===== src/rtl/outport_rr_allocator_pkg.sv =====
// Shared definitions for the per-output switch allocators of the 5-port router.
package outport_rr_allocator_pkg;

    localparam int NPORTS      = 5;
    localparam int PW          = $clog2(NPORTS);
    localparam int CREDITS_DEF = 4;

    localparam int P0 = 0;
    localparam int P1 = 1;
    localparam int P2 = 2;
    localparam int P3 = 3;
    localparam int P4 = 4;

    typedef enum logic {
        ST_IDLE   = 1'b0,
        ST_LOCKED = 1'b1
    } state_e;

    // Index of the set bit of a one-hot vector (zero for an all-zero vector).
    function automatic logic [PW-1:0] onehot_idx(input logic [NPORTS-1:0] oh);
        logic [PW-1:0] idx;
        idx = '0;
        for (int i = 0; i < NPORTS; i++) begin
            if (oh[i]) idx = PW'(i);
        end
        return idx;
    endfunction

    // Port index plus one, wrapping back to port 0 after the last port.
    function automatic logic [PW-1:0] wrap_inc(input logic [PW-1:0] i);
        return (i == PW'(NPORTS - 1)) ? '0 : i + PW'(1);
    endfunction

endpackage


===== src/rtl/outport_rr_allocator_rr_pick.sv =====
// Combinational round-robin picker: first requester at or above ptr, wrapping.
module rr_pick #(
    parameter int N  = 5,
    parameter int PW = 3
) (
    input  logic [N-1:0]  req_i,
    input  logic [PW-1:0] ptr_i,
    output logic [N-1:0]  pick_o,
    output logic          valid_o
);

    // Scan N positions starting at ptr; the first hit wins, so pick is one-hot.
    always_comb begin
        logic found;
        int   idx;
        pick_o = '0;
        found  = 1'b0;
        idx    = 0;
        for (int k = 0; k < N; k++) begin
            idx = (int'(ptr_i) + k) % N;
            if (!found && req_i[idx]) begin
                pick_o[idx] = 1'b1;
                found       = 1'b1;
            end
        end
    end

    assign valid_o = |req_i;

endmodule


===== src/rtl/outport_rr_allocator.sv =====
// Output-port switch allocator: round-robin packet lock with credit-gated transfer.
module outport_rr_allocator
    import outport_rr_allocator_pkg::*;
#(
    parameter  int CREDITS = CREDITS_DEF,
    localparam int CW      = $clog2(CREDITS + 1)
) (
    input  logic              clk_i,
    input  logic              rst_ni,
    input  logic [NPORTS-1:0] req_i,
    input  logic [NPORTS-1:0] tail_i,
    input  logic              credit_in_i,
    output logic [NPORTS-1:0] grant_o,
    output logic              fire_o,
    output logic [CW-1:0]     credit_cnt_o,
    output logic              busy_o,
    output logic              credit_err_o
);

    state_e            state_q;
    logic [NPORTS-1:0] grant_q;
    logic              busy_q;
    logic [PW-1:0]     ptr_q;
    logic [CW-1:0]     credit_q, credit_d;
    logic              err_q, err_d;

    logic [NPORTS-1:0] pick;
    logic              pick_valid;
    logic              own_req;
    logic              own_tail;
    logic              fire;

    rr_pick #(
        .N  (NPORTS),
        .PW (PW)
    ) u_pick (
        .req_i   (req_i),
        .ptr_i   (ptr_q),
        .pick_o  (pick),
        .valid_o (pick_valid)
    );

    // grant_q is zero or one-hot, so masking and OR-reducing selects the owner's bits.
    assign own_req  = |(req_i & grant_q);
    assign own_tail = |(tail_i & grant_q);
    assign fire     = (state_q == ST_LOCKED) && own_req && (credit_q != '0);

    // Arbitrate in IDLE, hold the owner through its tail, then advance the pointer past it.
    always_ff @(posedge clk_i or negedge rst_ni) begin
        if (!rst_ni) begin
            state_q <= ST_IDLE;
            grant_q <= '0;
            busy_q  <= 1'b0;
            ptr_q   <= '0;
        end else begin
            case (state_q)
                ST_IDLE: begin
                    if (pick_valid) begin
                        grant_q <= pick;
                        busy_q  <= 1'b1;
                        state_q <= ST_LOCKED;
                    end
                end
                ST_LOCKED: begin
                    if (fire && own_tail) begin
                        grant_q <= '0;
                        busy_q  <= 1'b0;
                        ptr_q   <= wrap_inc(onehot_idx(grant_q));
                        state_q <= ST_IDLE;
                    end
                end
                default: begin
                    grant_q <= '0;
                    busy_q  <= 1'b0;
                    state_q <= ST_IDLE;
                end
            endcase
        end
    end

    // Credit bookkeeping: a transfer consumes a slot, a returned credit restores one.
    always_comb begin
        credit_d = credit_q;
        err_d    = err_q;
        if (fire && !credit_in_i) begin
            credit_d = credit_q - CW'(1);
        end else if (!fire && credit_in_i) begin
            if (credit_q == CW'(CREDITS)) begin
                err_d = 1'b1;
            end else begin
                credit_d = credit_q + CW'(1);
            end
        end
    end

    // Credit counter and sticky overflow flag registers.
    always_ff @(posedge clk_i or negedge rst_ni) begin
        if (!rst_ni) begin
            credit_q <= CW'(CREDITS);
            err_q    <= 1'b0;
        end else begin
            credit_q <= credit_d;
            err_q    <= err_d;
        end
    end

    assign grant_o      = grant_q;
    assign fire_o       = fire;
    assign credit_cnt_o = credit_q;
    assign busy_o       = busy_q;
    assign credit_err_o = err_q;

endmodule


===== config.mk =====
export PLATFORM = asap7
export DESIGN_NAME = outport_rr_allocator
export DESIGN_NICKNAME = d
export VERILOG_FILES = /design/src/rtl/outport_rr_allocator_pkg.sv /design/src/rtl/outport_rr_allocator_rr_pick.sv /design/src/rtl/outport_rr_allocator.sv
export SDC_FILE = /design/constraint.sdc
export NUM_CORES = 1
export LEC_CHECK = 0
export BUFFER_PORTS_ARGS = -buffer_cell BUFx2_ASAP7_75t_R
export CORE_MARGIN = 1
export CORE_UTILIZATION = 30
export CORNER = WC
export CTS_BUF_LIST = BUFx4_ASAP7_75t_R
export DETAILED_ROUTE_END_ITERATION = 6
export GPL_TIMING_DRIVEN = 0
export PLACE_DENSITY = 0.57
export SKIP_CTS_REPAIR_TIMING = 1
export SYNTH_ARGS = -nofsm -noshare
export SYNTH_HDL_FRONTEND = slang
export SYNTH_HIERARCHICAL = 1
export SYNTH_MINIMUM_KEEP_SIZE = 0
export SYNTH_SLANG_ARGS = --single-unit

===== constraint.sdc =====
# times in ps, capacitances in fF
create_clock -name clk_i -period 860 [get_ports clk_i]
set_clock_uncertainty 20 [all_clocks]
set_input_delay 172 -clock clk_i [delete_from_list [all_inputs] [get_ports clk_i]]
set_output_delay 172 -clock clk_i [all_outputs]
set_load 1 [all_outputs]

==> results of run 1 <==
[layer usage]
metal  vias up  global-route usage, %  routed length (µm)
M1         710                      -                   -
M2        1001                   11.5                 181
M3          83                   11.1                 232
M4          18                   1.14                  28
M5           0                   1.34                  13
M6           0                      0                   0
M7           -                      0                   0
[logic make-up (layout without fill, tap and decap cells)]
kind of cell	Yosys count	in the layout
compound gates	54	54
xor+xnor	2	2
other cells	1	14
fa+ha+maj	2	2
buf+inv	37	64
flops	14	14
simple gates	68	68
[state kept, by name, summed over array words and instances, names as in the netlist]
signal / cells
busy_o: 1
credit_cnt_o: 3
credit_err_o: 1
grant_o: 5
ptr_q: 3
state_q: 1
[worst max path at each step]
stage	start	endpoint	slack, ps	cells after the start
finish	ptr_q[0]	grant_o[2]	241	11
global route	ptr_q[0]	grant_o[2]	225	11
CTS	ptr_q[0]	grant_o[2]	248	11
detailed placement	req_i[3]	grant_o[4]	218	10
global placement	req_i[3]	grant_o[4]	217	10
floorplan	req_i[3]	grant_o[4]	282	9
[cells in the final DEF, fill, tap and decap left out, types with 10 or more instances in the layout]
master,count
BUFx2,27
INVx1,20
DFFASRHQNx1,14
TIEHIx1,14
AND3x1,13
NOR2x1,12
NAND2x1,11
OR3x1,11
AO32x1,11
AND2x2,10
[final cells by class]
| class | count | area [µm²] |
|---|---|---|
| multi-input cells | 126 | 13.6 |
| well taps | 62 | 1.81 |
| inverters | 25 | 1.31 |
| clock inverters | 1 | 0.0583 |
| fillers | 376 | 44.6 |
| tie cells | 14 | 0.612 |
| clock buffers | 3 | 0.306 |
| repair buffers | 23 | 1.68 |
| plain buffers | 12 | 1.22 |
| flip-flops and latches | 14 | 5.31 |
[power by group]
part	internal [µW]	switching [µW]	leakage (µW)	total, µW
combinational	62.8	62.2	0.244	125
clock	5.15	5.22	0.00566	10.4
sequential	21.9	6.84	0.0326	28.8
[metrics by stage]
step	instance area [µm²]	power, µW
6_report	26.0	164
5_1_grt	26.0	172
4_1_cts	26.0	164
3_5_place_dp	25.6	154
3_3_place_gp	25.6	154
2_1_floorplan	22.1	136
==> summary.md, run 1 <==
| Metric | Value |
|---|---|
| Status | completed |
| Drt total wl | 456 µm |
| Number of global-route vias before repair | 1724 |
| Largest net degree at the start of global routing | 15 |
| Final hold viol count | 0 |
| Max Cap Viol | 0 |
| Worst slack at placement | 218 ps |
| Io pins | 24 |
| HP Start | credit_err_o |
| RSZ-0062 raised after global routing | false |
| Crit path max fanout | 10 |
| Critical path type | flip-flop to flip-flop |
| CTS Buf Count | 3 |
| DR iter-0 viols | 50 |
| Highest clock rate | 1.62 GHz |
| Fin Setup TNS | 0 ps |
| Setup Viol. Count Final | 0 |
| Reg-to-reg endpoint | grant_o[2] |
| Antenna Diode Count | 0 |
| CTS tree | done |
| Mean Syn Cell Area | 0.121 µm² |
| Reg2reg start | ptr_q[0] |
| Xor and xnor area share after synthesis | 1.62% |
| Slew Limit Fails | 0 |
| Post-synth top area share | 24.6% |
| CTS clk-pin slew, worst paths | 29 ps |
| Sinks on Clock Net | 14 |
| Proportion of layout cells with a drive suffix above 1 | 37.2% |
| R2R depth | 11 |
| Layout Cells excl Fill | 280 |
| H-tree depth | 1 |
| Initial core utilization | 30.5% |
| Fin crit period | 619 ps |
| CP endpoint kind | flip-flop |
| Placed Cells incl. Taps | 276 |
| Final net count | 232 |
| Commonest cells in the netlist | INVx1 (20), DFFASRHQNx1 (14), AND3x1 (13), NOR2x1 (12) |
| First-pass GRT wire length | 774 µm |
| Largest family of logic cells by synthesized area | compound AO/OA/AOI/OAI gates |
| Worst path top cell family by delay | compound AO/OA/AOI/OAI gates |
| Largest stage delay on the critical path | 109 ps |
| Required time worst endpoint | 883 ps |
| Final setup margin | 241 ps |
| Count leader, synth | INVx1 |
| Worst Hold End | credit_err_o |
| Core Footprint | 70.5 µm² |
| Root Driver | BUFx4 |
| Pre-antenna DRT Iters | 3 |
| DP HPWL | 360 µm |
| Vias/cell | 6.47 |
| DIE AREA | 110 µm² |
| CP cell instances | INVx1 -> BUFx2 -> AND2x2 -> AO32x1 -> AO221x1 -> AO32x1 -> AND5x1 -> AND2x2 -> AO211x2 -> AO32x1 -> BUFx3 |
| Asr flop ratio synth | 100% |
| HP Class | flip-flop to flip-flop |
| Post-synthesis sequential area ratio | 24.6% |
| Number of nets still failing antenna checks after routing | 0 |
| CP Data Arrival Time | 642 ps |
| Die W | 10.5 µm |
| Synth Flop Type | DFFASRHQNx1 |
| Hold Path Depth | 1 |
| Simple-Gate Fraction of Synth Area | 29.2% |
| Synthesized area | 21.5 µm² |
| Hold_ws | 65.4 ps |
| DR WL/cell | 1.63 µm |
| Die Y | 10.5 µm |
| Cell taking the most area after synthesis | DFFASRHQNx1 |
| #FFs+latches synth | 14 |
| Clock latency on the worst-skew pair | 71 ps |
| Clock buffer depth | 2 |
| Utilization after layout | 36.8% |
| Leak Pwr | 0.283 µW |
| Reg2Reg Setup Slack | 241 ps |
| Largest cells by area after synthesis | DFFASRHQNx1 (25%), AO32x1 (6.0%), AO221x1 (5.4%), AND3x1 (5.3%), NOR2x1 (4.9%) |
| Crit-path slowest cell | DFFASRHQNx1 |
| RD Place Congestion | 0.494 |
| Area growth from synthesis to layout | 20.5% |
| Cell mode on critical path | AO32x1 |
| Cell Pwr Density | 6340 nW/µm² |
| Worst VDD drop | 0.964 mV |
| CP bufs+invs | 3 |
| Worst setup SP type | flip-flop |
| Global route overflow | 0 |
| Global Route Usage Sum | 5.19% |
| Vias | 1812 |
| Row count | 31 |
| Max_slew headroom | 66.1% |
| Distinct cells, synth | 42 |
| Complex-gate fraction of the synthesized area | 31.3% |
| Worst-Margin Slew | 109 ps |
| Fin crit share | 71.9% |
| Residual DRC | 0 |
| Warning count from the yosys run | 33 |
| Post-synthesis adder-cell area fraction | 1.22% |
| Mapped Cells | 178 |
| Port Buffers | 23 |
(Power assumes the default switching activity.)
==> inputs of run 2 (changes only) <==
--- a/config.mk
+++ b/config.mk
@@ -5,6 +5,7 @@
 export SDC_FILE = /design/constraint.sdc
 export NUM_CORES = 1
 export LEC_CHECK = 0
+export ABC_AREA = 1
 export BUFFER_PORTS_ARGS = -buffer_cell BUFx2_ASAP7_75t_R
 export CORE_MARGIN = 1
 export CORE_UTILIZATION = 30
@@ -12,7 +13,7 @@
 export CTS_BUF_LIST = BUFx4_ASAP7_75t_R
 export DETAILED_ROUTE_END_ITERATION = 6
 export GPL_TIMING_DRIVEN = 0
-export PLACE_DENSITY = 0.57
+export PLACE_DENSITY = 0.58
 export SKIP_CTS_REPAIR_TIMING = 1
 export SYNTH_ARGS = -nofsm -noshare
 export SYNTH_HDL_FRONTEND = slang
==> constraint.sdc (replaced) <==
# times in ps, capacitances in fF
create_clock -name clk_i -period 540 [get_ports clk_i]
set_clock_uncertainty 20 [all_clocks]
set_input_delay 108 -clock clk_i [delete_from_list [all_inputs] [get_ports clk_i]]
set_output_delay 108 -clock clk_i [all_outputs]
set_load 1 [all_outputs]
==> run 2 against run 1 <==
The flow now finishes with violations (setup timing). Die area grew 27%. Worst hold slack got worse by 42 ps. Via count is 21% higher. Count of clock-buffer cells in the layout stayed put. Non-clock buffer count increased by 26. Utilization rose by 2.8 points. Fmax grew 12%.
==> summary.md, run 2 <==
| Metric | Value |
|---|---|
| Drt total wl | 597 µm (was 456 µm) |
| Status | finished with violations (was completed) |
| Post-synth top area share | 18.4% (was 24.6%) |
| Worst slack at placement | -40.9 ps (was 218 ps) |
| CP cell instances | INVx2 -> BUFx6f -> BUFx6f -> XOR2x1 -> BUFx3 -> NOR2x1 -> AOI21x1 -> AOI21x1 -> NOR2x2 -> NAND3x1 -> NAND3x1 -> INVx1 -> OAI22x1 (was INVx1 -> BUFx2 -> AND2x2 -> AO32x1 -> AO221x1 -> AO32x1 -> AND5x1 -> AND2x2 -> AO211x2 -> AO32x1 -> BUFx3) |
| Vias/cell | 5.72 (was 6.47) |
| Cell area after layout | 37.7 µm² (was 26.0 µm²) |
| Max_slew headroom | 54.7% (was 66.1%) |
| RD Place Congestion | 0.574 (was 0.494) |
| Root Driver | BUFx4 (unchanged) |
| DP HPWL | 455 µm (was 360 µm) |
| Final hold viol count | 0 (unchanged) |
| Area growth from synthesis to layout | 30.3% (was 20.5%) |
| Core Footprint | 95.0 µm² (was 70.5 µm²) |
| Mean Syn Cell Area | 0.121 µm² (about the same) |
| Final net count | 328 (was 232) |
| Hold_ws | 23.1 ps (was 65.4 ps) |
| Dpl cell area | 33.6 µm² (was 25.6 µm²) |
| Clock latency on the worst-skew pair | 69 ps (was 71 ps) |
| Highest clock rate | 1.81 GHz (was 1.62 GHz) |
| H-tree depth | 1 (unchanged) |
| #FFs+latches synth | 14 (unchanged) |
| Proportion of layout cells with a drive suffix above 1 | 35.8% (was 37.2%) |
| Io pins | 24 (unchanged) |
| Most common cell after layout, fill and taps aside | BUFx2 (unchanged) |
| Vias | 2201 (was 1812) |
| Max Cap Viol | 0 (unchanged) |
| Die Y | 11.8 µm (was 10.5 µm) |
| Crit path max fanout | 6 (was 10) |
| CTS Buf Count | 3 (unchanged) |
| Most frequent cells in the layout | BUFx2 (38), INVx1 (34), NAND2x1 (26), OAI21x1 (26), NAND3x1 (25) (was BUFx2 (27), INVx1 (20), DFFASRHQNx1 (14), TIEHIx1 (14), AND3x1 (13)) |
| CP Data Arrival Time | 568 ps (was 642 ps) |
| Worst-Margin Slew | 145 ps (was 109 ps) |
| Count leader, synth | INVx1 (unchanged) |
| Antenna Diode Count | 0 (unchanged) |
| Warning count from the yosys run | 33 (unchanged) |
| Fin crit period | 553 ps (was 619 ps) |
| Distinct cells, synth | 32 (was 42) |
| HP Class | primary input to async pin (was flip-flop to flip-flop) |
| Port Buffers | 23 (unchanged) |
| Crit-path slowest cell | DFFASRHQNx1 (unchanged) |
| Global route overflow | 0 (unchanged) |
| Cell taking the most area after synthesis | DFFASRHQNx1 (unchanged) |
| Mapped Cells | 239 (was 178) |
| Slew Limit Fails | 0 (unchanged) |
| Largest register FFs | 5 (unchanged) |
| Pre-antenna DRT Iters | 3 (unchanged) |
| Commonest cells in the netlist | INVx1 (40), NAND2x1 (30), NOR2x1 (27), NAND3x1 (26), OAI21x1 (26) (was INVx1 (20), DFFASRHQNx1 (14), AND3x1 (13), NOR2x1 (12)) |
| Synthesized area | 28.9 µm² (was 21.5 µm²) |
| Sinks on Clock Net | 14 (unchanged) |
| Number of nets still failing antenna checks after routing | 0 (unchanged) |
| Fin Setup TNS | -48.2 ps (was 0 ps) |
| Asr flop ratio synth | 100% (unchanged) |
| Failing checks | setup timing |
| CTS clk-pin slew, worst paths | 26 ps (was 29 ps) |
| Setup Viol. Count Final | 5 (was 0) |
| Final setup margin | -12.5 ps (was 241 ps) |
| Largest net degree at the start of global routing | 15 (unchanged) |
| Initial core utilization | 30.4% (was 30.5%) |
| Post-synthesis sequential area ratio | 18.4% (was 24.6%) |
| RSZ-0062 raised after global routing | true (was false) |
| Number of global-route vias before repair | 1964 (was 1724) |
| First-pass GRT wire length | 918 µm (was 774 µm) |
| Largest stage delay on the critical path | 93 ps (was 109 ps) |
| DR WL/cell | 1.55 µm (was 1.63 µm) |
| DIE AREA | 140 µm² (was 110 µm²) |
| CTS tree | done (unchanged) |
| Clock buffer depth | 2 (unchanged) |
| Largest cells by area after synthesis | DFFASRHQNx1 (18%), NAND3x1 (14%), OAI21x1 (10%), NAND2x1 (9.1%), NOR2x1 (8.2%) (was DFFASRHQNx1 (25%), AO32x1 (6.0%), AO221x1 (5.4%), AND3x1 (5.3%), NOR2x1 (4.9%)) |
| Fin crit share | 102% (was 71.9%) |
| Die W | 11.8 µm (was 10.5 µm) |
| Global Route Usage Sum | 5.05% (was 5.19%) |
| Synth Flop Type | DFFASRHQNx1 (unchanged) |
| Row count | 36 (was 31) |
| CP endpoint kind | flip-flop (unchanged) |
| Residual DRC | 0 (unchanged) |
| Worst setup SP type | flip-flop (unchanged) |
| DR iter-0 viols | 45 (was 50) |
| Required time worst endpoint | 555 ps (was 883 ps) |
| Critical path type | flip-flop to flip-flop (unchanged) |
run 2: cell types whose count changed in the layout (fill, tap and decap cells not counted), sizes merged, moves of 7 or more:
cell   before  now
NAND3       0   27
BUF        38   64
INV        26   51
OAI21       1   26
NAND2      13   33
NOR2       12   30
AOI21       4   16
AO32       11    0
OR3        11    0
AND3       13    3
AO221       8    0
OA211       7    0
run 2: final cells by class:
class | count | area [µm²]
sequential | 14 | 5.31
timing repair buffer | 56 | 4.67
clock buffer | 3 | 0.306
inverter | 51 | 2.67
tap | 72 | 2.10
multi-input combinational | 170 | 20.9
tie | 14 | 0.612
fill | 493 | 57.3
buffer | 5 | 1.08
run 2: critical path, delay by kind of cell (launching register included):
kind / cells / cell delay (ps)
AOI/OAI and AO/OA: 3 / 84
xor gates and xnor gates: 1 / 51
buffers and inverters: 5 / 141
DFF: 1 / 93
and+or+nand+nor: 4 / 125
run 2: logic make-up after synthesis:
| group | synth area share (%) |
|---|---|
| compound gates | 24.1 |
| xor+xnor | 3.38 |
| buf+inv | 12.6 |
| flops | 18.4 |
| other cells | 0.151 |
| simple gates | 41.5 |
run 2: path summary, 6_finish.rpt:
| kind | startpoint | slack [ps] | to | cells past startpoint |
|---|---|---|---|---|
| worst min-delay path | rst_ni | 23 | credit_cnt_o[0] | 1 |
| worst max-delay path | ptr_q[0] | -13 | grant_o[2] | 13 |
| worst min register to register | busy_o | 64 | busy_o | 1 |
| worst max register to register | ptr_q[0] | -13 | grant_o[2] | 13 |
| max in group asynchronous | rst_ni | 420 | credit_cnt_o[2] | 1 |
| min in group clk_i | busy_o | 64 | busy_o | 1 |
run 2: through the flow:
step | std cells | util [%]
2_1_floorplan | 252 | -
3_3_place_gp | 347 | 35.3
3_5_place_dp | 347 | 35.3
4_1_cts | 350 | 35.7
5_1_grt | 385 | 39.7
6_report | 385 | 39.7
run 2: layer usage:
metal / track usage (%) / vias to the layer above / routed length, µm
M1: - / 896 / -
M4: 1.31 / 8 / 36
M6: 0 / 0 / 0
M5: 0.994 / 0 / 8
M7: 0 / - / 0
M3: 9.91 / 72 / 298
M2: 12.4 / 1225 / 254
Power of run 2 is not shown: default switching activity piles up to over one toggle a cycle in this logic, so the estimate is an artifact.
==> inputs of run 3 (changes only) <==
--- a/config.mk
+++ b/config.mk
@@ -17,6 +17,4 @@
 export SKIP_CTS_REPAIR_TIMING = 1
 export SYNTH_ARGS = -nofsm -noshare
 export SYNTH_HDL_FRONTEND = slang
-export SYNTH_HIERARCHICAL = 1
-export SYNTH_MINIMUM_KEEP_SIZE = 0
 export SYNTH_SLANG_ARGS = --single-unit
==> run 3 against run 2 <==
The run still ends with setup timing unresolved. Synthesized area shrank 12%. Count of clock-buffer cells in the layout is the same. First-iteration DRC count shrank 56%. Design area shrank 15%. Setup slack gained 6.3 ps. Synthesized cell count shrank 8.4%. Fmax grew 1.2%.
==> summary.md, run 3 <==
| Metric | Value |
|---|---|
| Highest clock rate | 1.83 GHz (was 1.81 GHz) |
| DR WL/cell | 1.48 µm (was 1.55 µm) |
| Largest register FFs | 5 (unchanged) |
| HP Class | primary input to async pin (unchanged) |
| Cell area after layout | 31.9 µm² (was 37.7 µm²) |
| CTS Buf Count | 3 (unchanged) |
| Antenna Diode Count | 0 (unchanged) |
| Proportion of layout cells with a drive suffix above 1 | 31.9% (was 35.8%) |
| Sinks on Clock Net | 14 (unchanged) |
| Row count | 33 (was 36) |
| Global Route Usage Sum | 4.94% (was 5.05%) |
| DIE AREA | 126 µm² (was 140 µm²) |
| Crit path max fanout | 7 (was 6) |
| Synthesized area | 25.6 µm² (was 28.9 µm²) |
| CTS clk-pin slew, worst paths | 28 ps (was 26 ps) |
| Pre-antenna DRT Iters | 2 (was 3) |
| Count leader, synth | INVx1 (unchanged) |
| Worst setup SP type | flip-flop (unchanged) |
| Status | finished with violations (unchanged) |
| Fin crit share | 101% (was 102%) |
| Vias | 1959 (was 2201) |
| DP HPWL | 410 µm (was 455 µm) |
| Required time worst endpoint | 564 ps (was 555 ps) |
| Clock buffer depth | 2 (unchanged) |
| Max Cap Viol | 0 (unchanged) |
| Core Footprint | 81.8 µm² (was 95.0 µm²) |
| CP endpoint kind | flip-flop (unchanged) |
| Setup Viol. Count Final | 4 (was 5) |
| CTS tree | done (unchanged) |
| #FFs+latches synth | 14 (unchanged) |
| Final hold viol count | 0 (unchanged) |
| Slew Limit Fails | 0 (unchanged) |
| Post-synthesis sequential area ratio | 20.8% (was 18.4%) |
| Die W | 11.2 µm (was 11.8 µm) |
| CP bufs+invs | 1 (was 5) |
| Global route overflow | 0 (unchanged) |
| Crit-path slowest cell | DFFASRHQNx1 (unchanged) |
| Synth Flop Type | DFFASRHQNx1 (unchanged) |
| Mapped Cells | 219 (was 239) |
| Number of nets still failing antenna checks after routing | 0 (unchanged) |
| CP Data Arrival Time | 570 ps (was 568 ps) |
| Vias/cell | 5.73 (was 5.72) |
| Warning count from the yosys run | 1 (was 33) |
| Utilization after layout | 39.0% (was 39.7%) |
| Initial core utilization | 31.3% (was 30.4%) |
| Worst path top cell family by delay | simple AND/OR/NAND/NOR gates (was buffers and inverters) |
| Largest cells by area after synthesis | DFFASRHQNx1 (21%), NAND2x1 (11%), OAI21x1 (10%), AOI21x1 (8.2%), INVx1 (6.8%) (was DFFASRHQNx1 (18%), NAND3x1 (14%), OAI21x1 (10%), NAND2x1 (9.1%), NOR2x1 (8.2%)) |
| Distinct cells, synth | 33 (was 32) |
| Mean Syn Cell Area | 0.117 µm² (was 0.121 µm²) |
| Port Buffers | 22 (was 23) |
| Die Y | 11.2 µm (was 11.8 µm) |
| Io pins | 24 (unchanged) |
| Drt total wl | 505 µm (was 597 µm) |
| Final setup margin | -6.16 ps (was -12.5 ps) |
| Failing checks | setup timing (unchanged) |
| Asr flop ratio synth | 100% (unchanged) |
| Area growth from synthesis to layout | 24.7% (was 30.3%) |
| Post-synth top area share | 20.8% (was 18.4%) |
| RSZ-0062 raised after global routing | true (unchanged) |
| Residual DRC | 0 (unchanged) |
| H-tree depth | 1 (unchanged) |
| CP Depth | 10 (was 13) |
| Total power | 372 µW |
| Cell taking the most area after synthesis | DFFASRHQNx1 (unchanged) |
| Root Driver | BUFx4 (unchanged) |
| Largest net degree at the start of global routing | 15 (unchanged) |
| DR iter-0 viols | 20 (was 45) |
| Leak Pwr | 0.325 µW |
| Commonest cells in the netlist | INVx1 (40), NAND2x1 (33), OAI21x1 (23), NOR2x1 (19), AOI21x1 (18) (was INVx1 (40), NAND2x1 (30), NOR2x1 (27), NAND3x1 (26), OAI21x1 (26)) |
| Fin Setup TNS | -11.3 ps (was -48.2 ps) |
| Most common cell after layout, fill and taps aside | INVx1 (was BUFx2) |
| Fin crit period | 546 ps (was 553 ps) |
| Largest stage delay on the critical path | 96 ps (was 93 ps) |
| Worst-Margin Slew | 98.3 ps (was 145 ps) |
| Worst VDD drop | 2.40 mV |
| First-pass GRT wire length | 811 µm (was 918 µm) |
| Cell Pwr Density | 11700 nW/µm² |
| Most frequent cells in the layout | INVx1 (37), BUFx2 (32), NAND2x1 (30) (was BUFx2 (38), INVx1 (34), NAND2x1 (26), OAI21x1 (26), NAND3x1 (25)) |
| Max_slew headroom | 69.3% (was 54.7%) |
| Layout Cells excl Fill | 342 (was 385) |
| R2R depth | 10 (was 13) |
| Placed Cells incl. Taps | 320 (was 347) |
| Dpl cell area | 29.7 µm² (was 33.6 µm²) |
| Number of global-route vias before repair | 1818 (was 1964) |
| Clock latency on the worst-skew pair | 71 ps (was 69 ps) |
| Final net count | 290 (was 328) |
| CP cell instances | BUFx12 -> XOR2x2 -> AND3x1 -> OAI21x1 -> AOI21x1 -> NAND2x2 -> NOR2x2 -> AND3x1 -> OAI21x1 -> NAND2x2 (was INVx2 -> BUFx6f -> BUFx6f -> XOR2x1 -> BUFx3 -> NOR2x1 -> AOI21x1 -> AOI21x1 -> NOR2x2 -> NAND3x1 -> NAND3x1 -> INVx1 -> OAI22x1) |
| RD Place Congestion | 0.566 (was 0.574) |
| Critical path type | flip-flop to flip-flop (unchanged) |
-- run 3: cell types whose count changed after synthesis, sizes merged, moves of 2 or more --
cell	before	now
NAND2	33	39
OA21	3	6
AO21	3	7
NAND3	27	7
OAI21	26	23
NOR2	30	22
OR2	2	0
INV	51	45
AOI21	16	18
OAI22	5	2
AND3	3	8
-- run 3: final timing paths --
| check | from | to | slack [ps] |
|---|---|---|---|
| min in group clk_i | credit_err_o | credit_err_o | 61 |
| min reg2reg | credit_err_o | credit_err_o | 61 |
| min | rst_ni | grant_o[0] | 19 |
| max in group asynchronous | rst_ni | credit_cnt_o[2] | 423 |
| max | ptr_q[2] | grant_o[4] | -6 |
| max reg2reg | ptr_q[2] | grant_o[4] | -6 |
-- run 3: per-layer routing --
layer  GRT usage (%)  up-vias  wire [µm]
M5              1.64        0         23
M3              10.4       63        257
M7                 0        -          0
M6                 0        0          0
M2              10.9     1072        203
M4             0.968       23         20
M1                 -      801          -
-- run 3: cell type report --
class	instances	area, µm²
buffer	5	0.904
clock buffer	3	0.306
clock inverter	1	0.0583
fill	461	49.9
inverter	45	2.23
multi-input combinational	155	17.5
sequential	14	5.31
tap	66	1.92
tie	14	0.612
timing repair buffer	39	3.00
-- run 3: per-stage QoR --
stage,hold WS [ps],setup WS [ps]
2_1_floorplan,45.2,-6.56
3_3_place_gp,61.3,-49.6
3_5_place_dp,61.4,-49.6
4_1_cts,20.8,-49.6
5_1_grt,22.1,-27.6
6_report,19.4,-6.16
-- run 3: kinds of logic (layout without fill, tap and decap cells) --
kind of cell	Yosys count	in the layout	synth area share (%)
compound gates	64	64	29.5
xor+xnor	4	4	2.51
buf+inv	50	93	12.2
flops	14	14	20.8
other cells	1	14	0.171
simple gates	86	87	34.9
-- run 3: power breakdown --
| part | internal [µW] | leakage [µW] | switching, µW | total [µW] |
|---|---|---|---|---|
| logic | 124 | 0.287 | 190 | 314 |
| registers | 35.9 | 0.0327 | 5.51 | 41.4 |
| clock network | 8.19 | 0.00566 | 7.93 | 16.1 |
| total | 168 | 0.325 | 204 | 372 |
